===== config.mk =====
export PLATFORM = ihp-sg13g2
export DESIGN_NAME = cmd_byte_framer
export DESIGN_NICKNAME = d
export VERILOG_FILES = /design/src/rtl/cmd_byte_framer.sv
export SDC_FILE = /design/constraint.sdc
export NUM_CORES = 1
export LEC_CHECK = 0
export BUFFER_PORTS_ARGS = -buffer_cell sg13g2_buf_2
export CAP_MARGIN = 25
export CELL_PAD_IN_SITES_DETAIL_PLACEMENT = 1
export CELL_PAD_IN_SITES_GLOBAL_PLACEMENT = 1
export CORE_UTILIZATION = 40
export DETAILED_ROUTE_END_ITERATION = 8
export PLACE_DENSITY_LB_ADDON = 0.15
export RECOVER_POWER = 100
export SLEW_MARGIN = 10
export SYNTH_ARGS = -nofsm -noshare
export SYNTH_HDL_FRONTEND = slang
export SYNTH_SLANG_ARGS = --single-unit

===== constraint.sdc =====
create_clock -name clk -period 1.1 [get_ports clk]
set_input_delay 0.11 -clock clk [delete_from_list [all_inputs] [get_ports clk]]
set_output_delay 0.11 -clock clk [all_outputs]
set_load 0.1 [all_outputs]

===== src/rtl/cmd_byte_framer.sv =====
// Host command framer: hunts for the magic word, gathers four command bytes and
// presents them as one magic/command transfer. Stalled partial frames are aborted.
//
// state | meaning
// HUNT  | shifting bytes through the window looking for MAGIC
// CMD   | collecting the four command bytes, idle timer armed
// OUT   | holding the assembled command until downstream takes it
module cmd_byte_framer #(
  parameter logic [31:0] MAGIC   = 32'hF0AA550F,
  parameter logic [15:0] TIMEOUT = 16'd20000
) (
  input  logic        clk,
  input  logic        rst_n,
  input  logic [7:0]  i_byte,
  input  logic        i_byte_vld,
  output logic        o_byte_rdy,
  output logic [31:0] o_cmd_magic,
  output logic [31:0] o_cmd_command,
  output logic        o_cmd_vld,
  input  logic        i_cmd_rdy,
  output logic [7:0]  o_err_cnt,
  output logic [15:0] o_cmd_cnt,
  output logic        o_busy
);

  typedef enum logic [1:0] {HUNT, CMD, OUT} state_t;

  localparam logic [15:0] IDLE_LAST = TIMEOUT - 16'd1;

  state_t      state;
  logic [31:0] window;
  logic [2:0]  fill;
  logic [1:0]  idx;
  logic [15:0] idle;
  logic        accept;
  logic [31:0] window_nxt;

  assign accept     = i_byte_vld && o_byte_rdy;
  assign window_nxt = {window[23:0], i_byte};

  always_ff @(posedge clk or negedge rst_n) begin
    if (!rst_n) begin
      state         <= HUNT;
      window        <= '0;
      fill          <= '0;
      idx           <= '0;
      idle          <= '0;
      o_byte_rdy    <= 1'b1;
      o_cmd_vld     <= 1'b0;
      o_cmd_magic   <= '0;
      o_cmd_command <= '0;
      o_err_cnt     <= '0;
      o_cmd_cnt     <= '0;
      o_busy        <= 1'b0;
    end else begin
      case (state)
        HUNT: begin
          if (accept) begin
            window <= window_nxt;
            idle   <= '0;
            if (fill != 3'd4) fill <= fill + 3'd1;
            // Match is judged on the window including this byte.
            if (fill >= 3'd3 && window_nxt == MAGIC) begin
              state  <= CMD;
              idx    <= '0;
              o_busy <= 1'b1;
            end
          end else if (idle == IDLE_LAST) begin
            fill <= '0;
            idle <= '0;
          end else begin
            idle <= idle + 16'd1;
          end
        end

        CMD: begin
          if (accept) begin
            o_cmd_command <= {o_cmd_command[23:0], i_byte};
            idle          <= '0;
            if (idx == 2'd3) begin
              state       <= OUT;
              idx         <= '0;
              window      <= '0;
              fill        <= '0;
              o_byte_rdy  <= 1'b0;
              o_cmd_vld   <= 1'b1;
              o_cmd_magic <= MAGIC;
            end else begin
              idx <= idx + 2'd1;
            end
          end else if (idle == IDLE_LAST) begin
            state  <= HUNT;
            window <= '0;
            fill   <= '0;
            idx    <= '0;
            idle   <= '0;
            o_busy <= 1'b0;
            if (o_err_cnt != 8'hFF) o_err_cnt <= o_err_cnt + 8'd1;
          end else begin
            idle <= idle + 16'd1;
          end
        end

        OUT: begin
          if (i_cmd_rdy) begin
            state       <= HUNT;
            o_cmd_vld   <= 1'b0;
            o_cmd_magic <= '0;
            o_byte_rdy  <= 1'b1;
            o_busy      <= 1'b0;
            o_cmd_cnt   <= o_cmd_cnt + 16'd1;
          end
        end

        default: begin
          state      <= HUNT;
          o_byte_rdy <= 1'b1;
          o_cmd_vld  <= 1'b0;
          o_busy     <= 1'b0;
        end
      endcase
    end
  end

endmodule


==> results.md, run 1 <==
- Run status: complete, but fails checks
- Violated checks: max-fanout violations, negative setup slack
- Final setup fails: 63
- Synthesized area: roughly 0.009 mm²
- Initial antenna violation count: 0
- R2r endpoint: window[16]
- Reg2Reg Setup Slack: -140 ps
- Clock buffer depth: 2
- WL/cell: 27.1 µm
- Worst setup path end: window[16]
- Total vias in the final route: between 3000 and 4000
- Highest clock rate: 809 MHz
- Slew @ Worst Pin: 436 ps
- Post-synthesis sequential area ratio: around three fifths
- Clock buffer count from CTS: 17
- Clk slew on worst S/H paths: roughly 30 ps
- Top Ports: between 100 and 150
- Die height: 185 µm
- Final hold viol count: 0
- Final wirelength: between 15000 and 20000 µm
- Drt initial violations: 180
- Sink Count: ~110
- Fill count: about 1400
- Power Density: between 800 and 900 mW/mm²
- Post-DP HPWL: approximately 15000 µm
- Placement row count: 39
- Startpoint Class: register
- First-pass GRT wire length: 29400 µm
- Worst skew pair latency: 300 ps
- CTS tree: done
- IO Port Bufs: 86
- Max-fanout violation count: 1
- Hold Crit Class: in2reg
- Synth Flop Type: dfrbpq_1
- Top post-synthesis cells by count: 107 x dfrbpq_1, 56 x nand2_1, 45 x buf_1
- Number of max-cap violations: 0
- Netlist cell types: 31
- Htree depth: 4
- Final nets: roughly 700
- Kind of critical path: reg2reg
- Vias in the first global route: 4249
- Die width: about 180 µm
- Post-route setup slack: -136 ps
- Core ar.: 0.0220 mm²
- Tot GR Track Use: about 7.6%
- Die ar.: between 0.03 and 0.04 mm²
- RSZ-0062 raised after global routing: true
- Crit-path max FO: 6
- Final Util: 52.9%
- R2R cell count: 7
- Via density: roughly 5.6
- Post-Syn Instances: ~480
- Wl on Metal2: approximately 11000 µm
- Final Cycle Share: 112%
- Pin count of the biggest net entering global routing: 17
- Residual DRC count: 0
- # Taps: 0
- Synth top area cells: dfrbpq_1 58%, mux2_1 6.9%, nand2_1 4.5%
- Cell taking the most area after synthesis: dfrbpq_1
- Metal4 WL: between 200 and 250 µm
- Area Overhead vs Synth: 29.5%
- Worst hold margin: 10.0 ps
- Slew Limit Fails: 0
- Period minus WS final: about 1200 ps
- Critical Path End Type: register
- Root Buffer: buf_8
- Area share of the largest cell type after synthesis: about three fifths
- CP Launch Point: idle[3]
- Count leader, synth: dfrbpq_1
- Synthesis Warnings: 1
- Layout cell share with drive strength beyond 1: a little under a fifth
- Avg Cell Area, Syn: 18.7 µm²
- Clock skew: 4.18 ps
- Grt ovf: 0
- Worst endpoint required time: between 1000 and 1500 ps
- Initial Utilization: approximately two fifths
- Total leakage power: around 660 nW
- Slew Limit Headroom: slightly above 80%
- Max rail drop VDD: around 15000 µV
- Antenna Cells: 0
- DRT Pass-1 Iters: 4
- R2r startpoint: idle[3]
- Gpl congestion: about 0.48
- Data arrival, critical path: 1410 ps
- #FFs+latches synth: about 110
- Final ANT Viol Nets: 0
- Metal3 WL post-DR: ~8000 µm
## metal layers
metal,global-route usage [%],part of all wire (%),up-vias
Metal5,0,0,-
Metal4,0,1.2,0
Metal3,11.8,43,40
Metal2,19.3,56,1764
Metal1,-,-,2082
## placed cells by master, fill, tap and decap left out, types with 2 or more instances in the layout
| cell type | instances |
|---|---|
| nor2b_1 | 2 |
| dfrbpq_1 | 90 |
| nand2_1 | 52 |
| nor2_1 | 26 |
| nor3_1 | 3 |
| nor3_2 | 4 |
| and4_1 | 4 |
| o21ai_1 | 35 |
| a21o_1 | 8 |
| nor2_2 | 2 |
| xnor2_1 | 19 |
| a22oi_1 | 2 |
| buf_1 | 157 |
| nand3b_1 | 2 |
| dfrbpq_2 | 17 |
| a21oi_2 | 2 |
| xor2_1 | 14 |
| a21oi_1 | 8 |
| nand4_1 | 11 |
| mux2_1 | 34 |
| buf_4 | 18 |
| tielo | 16 |
| buf_16 | 16 |
| nor4_1 | 4 |
| inv_1 | 35 |
| and2_1 | 5 |
| or2_1 | 5 |
| buf_8 | 10 |
| nand3_1 | 19 |
| nand2b_1 | 8 |
| nand2_2 | 4 |
| or4_1 | 3 |
| buf_2 | 48 |
| nor4_2 | 7 |
## power breakdown
part	internal (mW)	total, mW	switching, mW
sequential	5.47	5.52	0.0545
combinational	0.198	0.606	0.408
clock	2.28	3.43	1.14
## area by class of cell
| type | count | area, µm² | area share, % |
|---|---|---|---|
| tie cells | 16 | 116 | 0.997 |
| inverters | 30 | 163 | 1.40 |
| repair buffers | 225 | 2010 | 17.3 |
| clock buffers | 26 | 815 | 6.99 |
| clock inverters | 5 | 27.2 | 0.234 |
| flip-flops and latches | 107 | 5270 | 45.3 |
| multi-input cells | 289 | 3240 | 27.8 |
## registers in the layout, indices dropped and copies added, names as in the netlist
name,flops
o_cmd_command,32
window,24
idle,16
o_cmd_cnt,16
o_err_cnt,8
fill,3
idx,2
state,2
o_busy,1
o_byte_rdy,1
o_cmd_magic,1
o_cmd_vld,1
## logic make-up after synthesis
group	count (synthesis)	share of synthesized area (%)
AOI/OAI and AO/OA	56	6.07
xor gates and xnor gates	33	5.32
buffers and inverters	84	6.90
DFF	107	58.3
muxes	34	6.86
other	1	0.0807
and+or+nand+nor	166	16.5
## per-stage QoR
stage | instance area (µm²) | power (mW) | cells | setup TNS [ps] | setup slack [ps]
6_report | 11700 | 9.55 | 698 | -4790 | -136
5_1_grt | 11700 | 9.83 | 698 | -14730 | -293
4_1_cts | 11600 | 9.63 | 695 | -6460 | -203
3_5_place_dp | 10600 | 6.17 | 657 | -6580 | -219
3_3_place_gp | 10600 | 6.15 | 657 | -6040 | -213
2_1_floorplan | 9180 | 5.92 | 496 | -2470 | -288
## worst max-delay path: stages, from the launching register on
cell,delay [ps]
dfrbpq_2,180
nand4_1,160
nor4_2,140
nand3_1,100
a221oi_1,200
buf_4,180
buf_8,90
o21ai_1,60
## worst min-delay path by stage
stage	cells after the start	end	slack [ps]	start
after floorplan	0	fill[0]	210	rst_n
after global placement	2	window[23]	270	window[15]
after detailed placement	1	o_cmd_cnt[15]	270	o_cmd_cnt[15]
after CTS	3	window[4]	2	i_byte[4]
after global routing	3	window[4]	8	i_byte[4]
final	3	window[4]	10	i_byte[4]
## timing repair
action,4_1_cts,5_1_grt
hold buffers,2,0
endpoints found under the hold margin,2,0
setup endpoints to repair,56,101
setup buffers,6,6
gates resized for setup,13,35
pin swaps,17,23
(Power assumes the default switching activity.)
==> inputs of run 2 (changes only) <==
--- a/config.mk
+++ b/config.mk
@@ -9,6 +9,7 @@
 export CAP_MARGIN = 25
 export CELL_PAD_IN_SITES_DETAIL_PLACEMENT = 1
 export CELL_PAD_IN_SITES_GLOBAL_PLACEMENT = 1
+export CORE_ASPECT_RATIO = 1.25
 export CORE_UTILIZATION = 40
 export DETAILED_ROUTE_END_ITERATION = 8
 export PLACE_DENSITY_LB_ADDON = 0.15
==> results.md, run 2 (same netlist as run 1, synthesis figures left out) <==
- Clock skew: ~7.1 ps
- WL/cell: 26.7 µm
- R2r startpoint: idle[3]
- Critical Path End Type: register
- Final nets: about 700
- Slew @ Worst Pin: around 430 ps
- Crit-path cells: nand4_1, nor4_2, buf_1, buf_2, nand3_1, buf_2, a21o_1, a21o_1
- Final wirelength: 18700 µm
- Slowest cell on crit path: dfrbpq_2
- Sink Count: 107
- Clock buffer depth: 2
- Register area: around 0.0053 mm²
- Initial Utilization: about 41%
- Startpoint Class: register
- Placement row count: between 40 and 50
- Slew Limit Headroom: a little over 80%
- Pin count of the biggest net entering global routing: 17
- Top Ports: 103
- Slew Limit Fails: 0
- RSZ-0062 raised after global routing: true
- Fin cells: 699
- Final Cycle Share: 114%
- Placed Cells: 654
- Area Overhead vs Synth: 29.8%
- Final setup fails: between 40 and 50
- Most frequent cells in the layout: 148 x buf_1, 90 x dfrbpq_1, 71 x buf_2
- Violated checks: max-fanout violations, negative setup slack
- Clk slew on worst S/H paths: roughly 30 ps
- Final ANT Viol Nets: 0
- Hold Crit Class: in2reg
- Gpl congestion: about 0.55
- Max rail drop VDD: around 8900 µV
- Total vias in the final route: roughly 3900
- Max-fanout violation count: 1
- Post-route setup slack: -156 ps
- Die width: ~170 µm
- Fill count: 1428
- Largest regs: o_cmd_command x32, window x24
- Power Density: 820 mW/mm²
- Clock buffer count from CTS: 17
- IO Port Bufs: 86
- Crit-path max FO: 3
- Max reg flops: 32
- Worst skew pair latency: 300 ps
- Core ar.: between 0.02 and 0.025 mm²
- Number of max-cap violations: 0
- Vias in the first global route: 4233
- Hold Crit Depth: 4
- Initial antenna violation count: 0
- Highest clock rate: between 700 and 800 MHz
- Biggest register: o_cmd_command
- R2r endpoint: fill[2]
- CTS tree: done
- Residual DRC count: 0
- Multi-input combinational cell area: 0.00331 mm²
- R2R cell count: 8
- Period minus WS final: 1260 ps
- Htree depth: 4
- Min-delay src: i_byte[1]
- Grt ovf: 0
- Via density: approximately 5.5
- Antenna Cells: 0
- Drt initial violations: 177
- Most common cell after layout, fill and taps aside: buf_1
- Final Power: 9.58 mW
- Die height: a little over 200 µm
- Kind of critical path: reg2reg
- # Taps: 0
- Run status: complete, but fails checks
- Die ar.: about 0.034 mm²
- Post-DP HPWL: ~14000 µm
- Layout cell share with drive strength beyond 1: approximately 22%
- Tot GR Track Use: 7.44%
- Total leakage power: 634 nW
- Hold Path Sink: window[1]
- DRT Pass-1 Iters: 4
- Final hold viol count: 0
- Post-route setup TNS: -5100 ps
- Data arrival, critical path: between 1000 and 1500 ps
- Reg2Reg Setup Slack: -160 ps
- Worst endpoint required time: 1280 ps
- CP max stage delay: between 150 and 200 ps
- Pre-CTS WS: -167 ps
- Root Buffer: buf_8
- First-pass GRT wire length: about 30000 µm
[run 2: cell types whose count changed in the layout (fill, tap and decap cells not counted), sizes merged]
cell / change
buf: +3
dlygate4sd3: -1
dlygate4sd2: -1
[run 2: what timing repair did]
item	CTS	global route
pin swaps	19	18
endpoints found under the setup margin	77	98
gates resized for setup	28	39
setup buffers	6	10
hold buffers	0	0
[run 2: metal layers]
layer	track usage (%)	up-vias	wire [µm]
Metal2	19.8	1735	10800
Metal5	0	-	1
Metal3	10.8	43	7630
Metal4	0	2	276
Metal1	-	2077	-
[run 2: worst max path at each step]
stage	end	startpoint	slack, ps	cells past startpoint
CTS	window[23]	idle[3]	-170	7
finish	fill[2]	idle[3]	-160	8
floorplan	o_cmd_cnt[15]	o_cmd_cnt[0]	-290	5
global placement	window[16]	idle[9]	-150	7
global route	window[23]	idle[3]	-260	7
detailed placement	window[17]	idle[3]	-170	7
[run 2: metrics by stage]
stage                     cell area (µm²)  util, %  hold slack [ps]
after CTS                           11600     53.3             55.2
final                               11700     53.8             73.0
after global routing                11700     53.8             61.3
after detailed placement            10500     48.6              278
after global placement              10500     48.6              268
after floorplan                      9180        -              206
[run 2: final cells by class]
type / count / area share [%]
timing repair buffer: 225 / 16.9
tie: 16 / 0.994
sequential: 107 / 45.1
clock buffer: 27 / 7.04
multi-input combinational: 289 / 28.3
inverter: 30 / 1.40
clock inverter: 5 / 0.233
[run 2: report_power, final]
| group | switching (mW) | internal (mW) |
|---|---|---|
| sequential | 0.0542 | 5.47 |
| combinational | 0.414 | 0.199 |
| clock | 1.16 | 2.29 |
[run 2: worst max-delay path, delay by kind of cell, from the launching register on]
| kind | cells | cell delay, ps |
|---|---|---|
| DFF | 1 | 190 |
| buffers and inverters | 3 | 320 |
| and+or+nand+nor | 3 | 430 |
| AOI/OAI and AO/OA | 2 | 210 |
==> inputs of run 3 (changes only) <==
==> constraint.sdc (replaced) <==
create_clock -name clk -period 1.1 [get_ports clk]
set_input_delay 0.055 -clock clk [delete_from_list [all_inputs] [get_ports clk]]
set_output_delay 0.055 -clock clk [all_outputs]
set_load 0.1 [all_outputs]
==> results.md, run 3 (same netlist as run 1, synthesis figures left out) <==
- Most frequent cells in the layout: 188 x buf_1, 89 x dfrbpq_1, 51 x nand2_1
- Sink Count: approximately 110
- Drt initial violations: approximately 180
- Final nets: slightly above 700
- Buf/Inv on CP: 2
- Slowest cell on crit path: and4_2
- Power Density: ~810 mW/mm²
- Internal: approximately 8 mW
- Area Overhead vs Synth: 31.0%
- Combinational share of power: 6.5%
- Dpl cell area: approximately 0.011 mm²
- Final Cycle Share: 117%
- Pre-CTS WS: -191 ps
- Metal4 WL: ~110 µm
- Net Sw Frac: between 15 and 20%
- Crit-path max FO: 5
- Critical Path End Type: register
- Final ANT Viol Nets: 0
- Period minus WS final: between 1000 and 1500 ps
- Post-route setup TNS: -5040 ps
- Hold Crit Class: in2reg
- Max-fanout violation count: 1
- Gpl congestion: ~0.54
- Max reg flops: 32
- Die width: ~170 µm
- Metal3 WL post-DR: 7960 µm
- Via density: between 5 and 6
- Initial Utilization: between 40% and 50%
- Tot GR Track Use: 7.42%
- Fin cells: between 700 and 800
- CP top delay family: simple AND/OR/NAND/NOR gates
- # Taps: 0
- Final hold viol count: 0
- Clock skew: a little under 8 ps
- Highest clock rate: about 780 MHz
- Run status: complete, but fails checks
- Layout cell share with drive strength beyond 1: 17.9%
- Die ar.: 0.0343 mm²
- Switch Pwr: roughly 1.6 mW
- Slew Limit Headroom: 82.6%
- Clock buffer depth: 2
- Final wirelength: between 15000 and 20000 µm
- Total leakage power: 620 nW
- Worst endpoint required time: around 1300 ps
- Slew @ Worst Pin: approximately 440 ps
- Data arrival, critical path: around 1500 ps
- Antenna Cells: 0
- Final setup fails: 77
- DRT Pass-1 Iters: 4
- Htree depth: 4
- Top Ports: ~100
- Violated checks: max-fanout violations, negative setup slack
- WL/cell: approximately 26 µm
- Largest regs: o_cmd_command x32, window x24
- First-pass GRT wire length: between 20000 and 30000 µm
- Share of power burned in registers: just under 60%
- Placed Cells: between 600 and 700
- Pin count of the biggest net entering global routing: 17
- Startpoint Class: register
- Initial antenna violation count: 0
- Clk pwr share: between 30% and 40%
- Post-route setup slack: -185 ps
- Most common cell after layout, fill and taps aside: buf_1
- Grt ovf: 0
- Wl on Metal2: ~11000 µm
- Placement row count: 43
- Biggest register: o_cmd_command
- Post-route cell area: about 0.012 mm²
- IO Port Bufs: between 80 and 90
- Core ar.: 0.0217 mm²
- Kind of critical path: reg2reg
- Crit-path cells: nand4_1, nor4_2, buf_1, buf_2, and4_2, nand4_1, xnor2_1
- Residual DRC count: 0
- RSZ-0062 raised after global routing: true
- Clk slew on worst S/H paths: ~30 ps
- Clock buffer count from CTS: 17
- Worst hold margin: approximately 11 ps
- CTS tree: done
- CP dominant cell by count: nand4_1
- Worst skew pair latency: 300 ps
- Max rail drop VDD: between 15000 and 20000 µV
- Vias in the first global route: 4323
- Root Buffer: buf_8
- Die height: 203 µm
- Total vias in the final route: roughly 4000
- CP max stage delay: ~200 ps
- Number of max-cap violations: 0
- Slew Limit Fails: 0
- Post-DP HPWL: about 14000 µm
-- run 3: changes by cell type in the layout (fill, tap and decap cells not counted), moves of 2 or more --
cell	delta
buf_1	+40
buf_2	-26
dlygate4sd3_1	+2
nand2_1	+4
nand2_2	-4
-- run 3: layout make-up --
cell class | count | area [µm²]
Inverter | 30 | 163
Multi-Input combinational cell | 289 | 3280
Timing Repair Buffer | 242 | 2100
Sequential cell | 107 | 5270
Clock inverter | 5 | 27.2
Clock buffer | 27 | 822
Tie cell | 16 | 116
Fill cell | 1446 | 9900
-- run 3: final timing paths --
kind                                    start                end  slack, ps  cells past startpoint
worst max-delay path                  idle[3]       o_err_cnt[3]       -180                      7
worst min-delay path                i_byte[4]          window[4]         10                      4
worst max register to register        idle[3]       o_err_cnt[3]       -180                      7
worst min register to register  o_cmd_cnt[15]      o_cmd_cnt[15]        280                      1
max in group asynchronous               rst_n           idle[11]        100                      4
min in group asynchronous               rst_n  o_cmd_command[24]        420                      2
-- run 3: repair_timing --
action / CTS / global route
hold endpoints to repair: 4 / 0
setup buffers: 14 / 15
pin swaps: 26 / 17
hold buffers: 2 / 0
setup endpoints to repair: 80 / 93
resized for setup: 27 / 24
-- run 3: through the flow --
| step | utilization (%) | power (mW) |
|---|---|---|
| finish | 54.4 | 9.58 |
| global placement | 49.0 | 6.14 |
| CTS | 54.0 | 9.65 |
| floorplan | - | 5.92 |
| detailed placement | 49.0 | 6.17 |
| global route | 54.4 | 9.87 |
-- run 3: power by group through the flow --
stage	Clock (mW)	Combinational, mW	Sequential, mW
after floorplan	0	0.337	5.59
after global placement	0	0.573	5.56
after detailed placement	0	0.599	5.57
after CTS	3.50	0.624	5.53
after global routing	3.64	0.695	5.54
final	3.43	0.624	5.53
-- run 3: worst register-to-register path: cells and delay by family, from the launching register on --
kind                   cells  stage delay, ps
AND/OR/NAND/NOR            4             650
flip-flops                 1             180
XOR/XNOR                   1             130
buffers and inverters      2             190
-- run 3: metal layers --
layer | up-vias | share of wire, % | global-route usage, %
Metal3 | 31 | 42 | 11.2
Metal4 | 2 | 0.56 | 0
Metal5 | - | 0.0053 | 0
Metal2 | 1863 | 57 | 19.3
Metal1 | 2110 | - | -
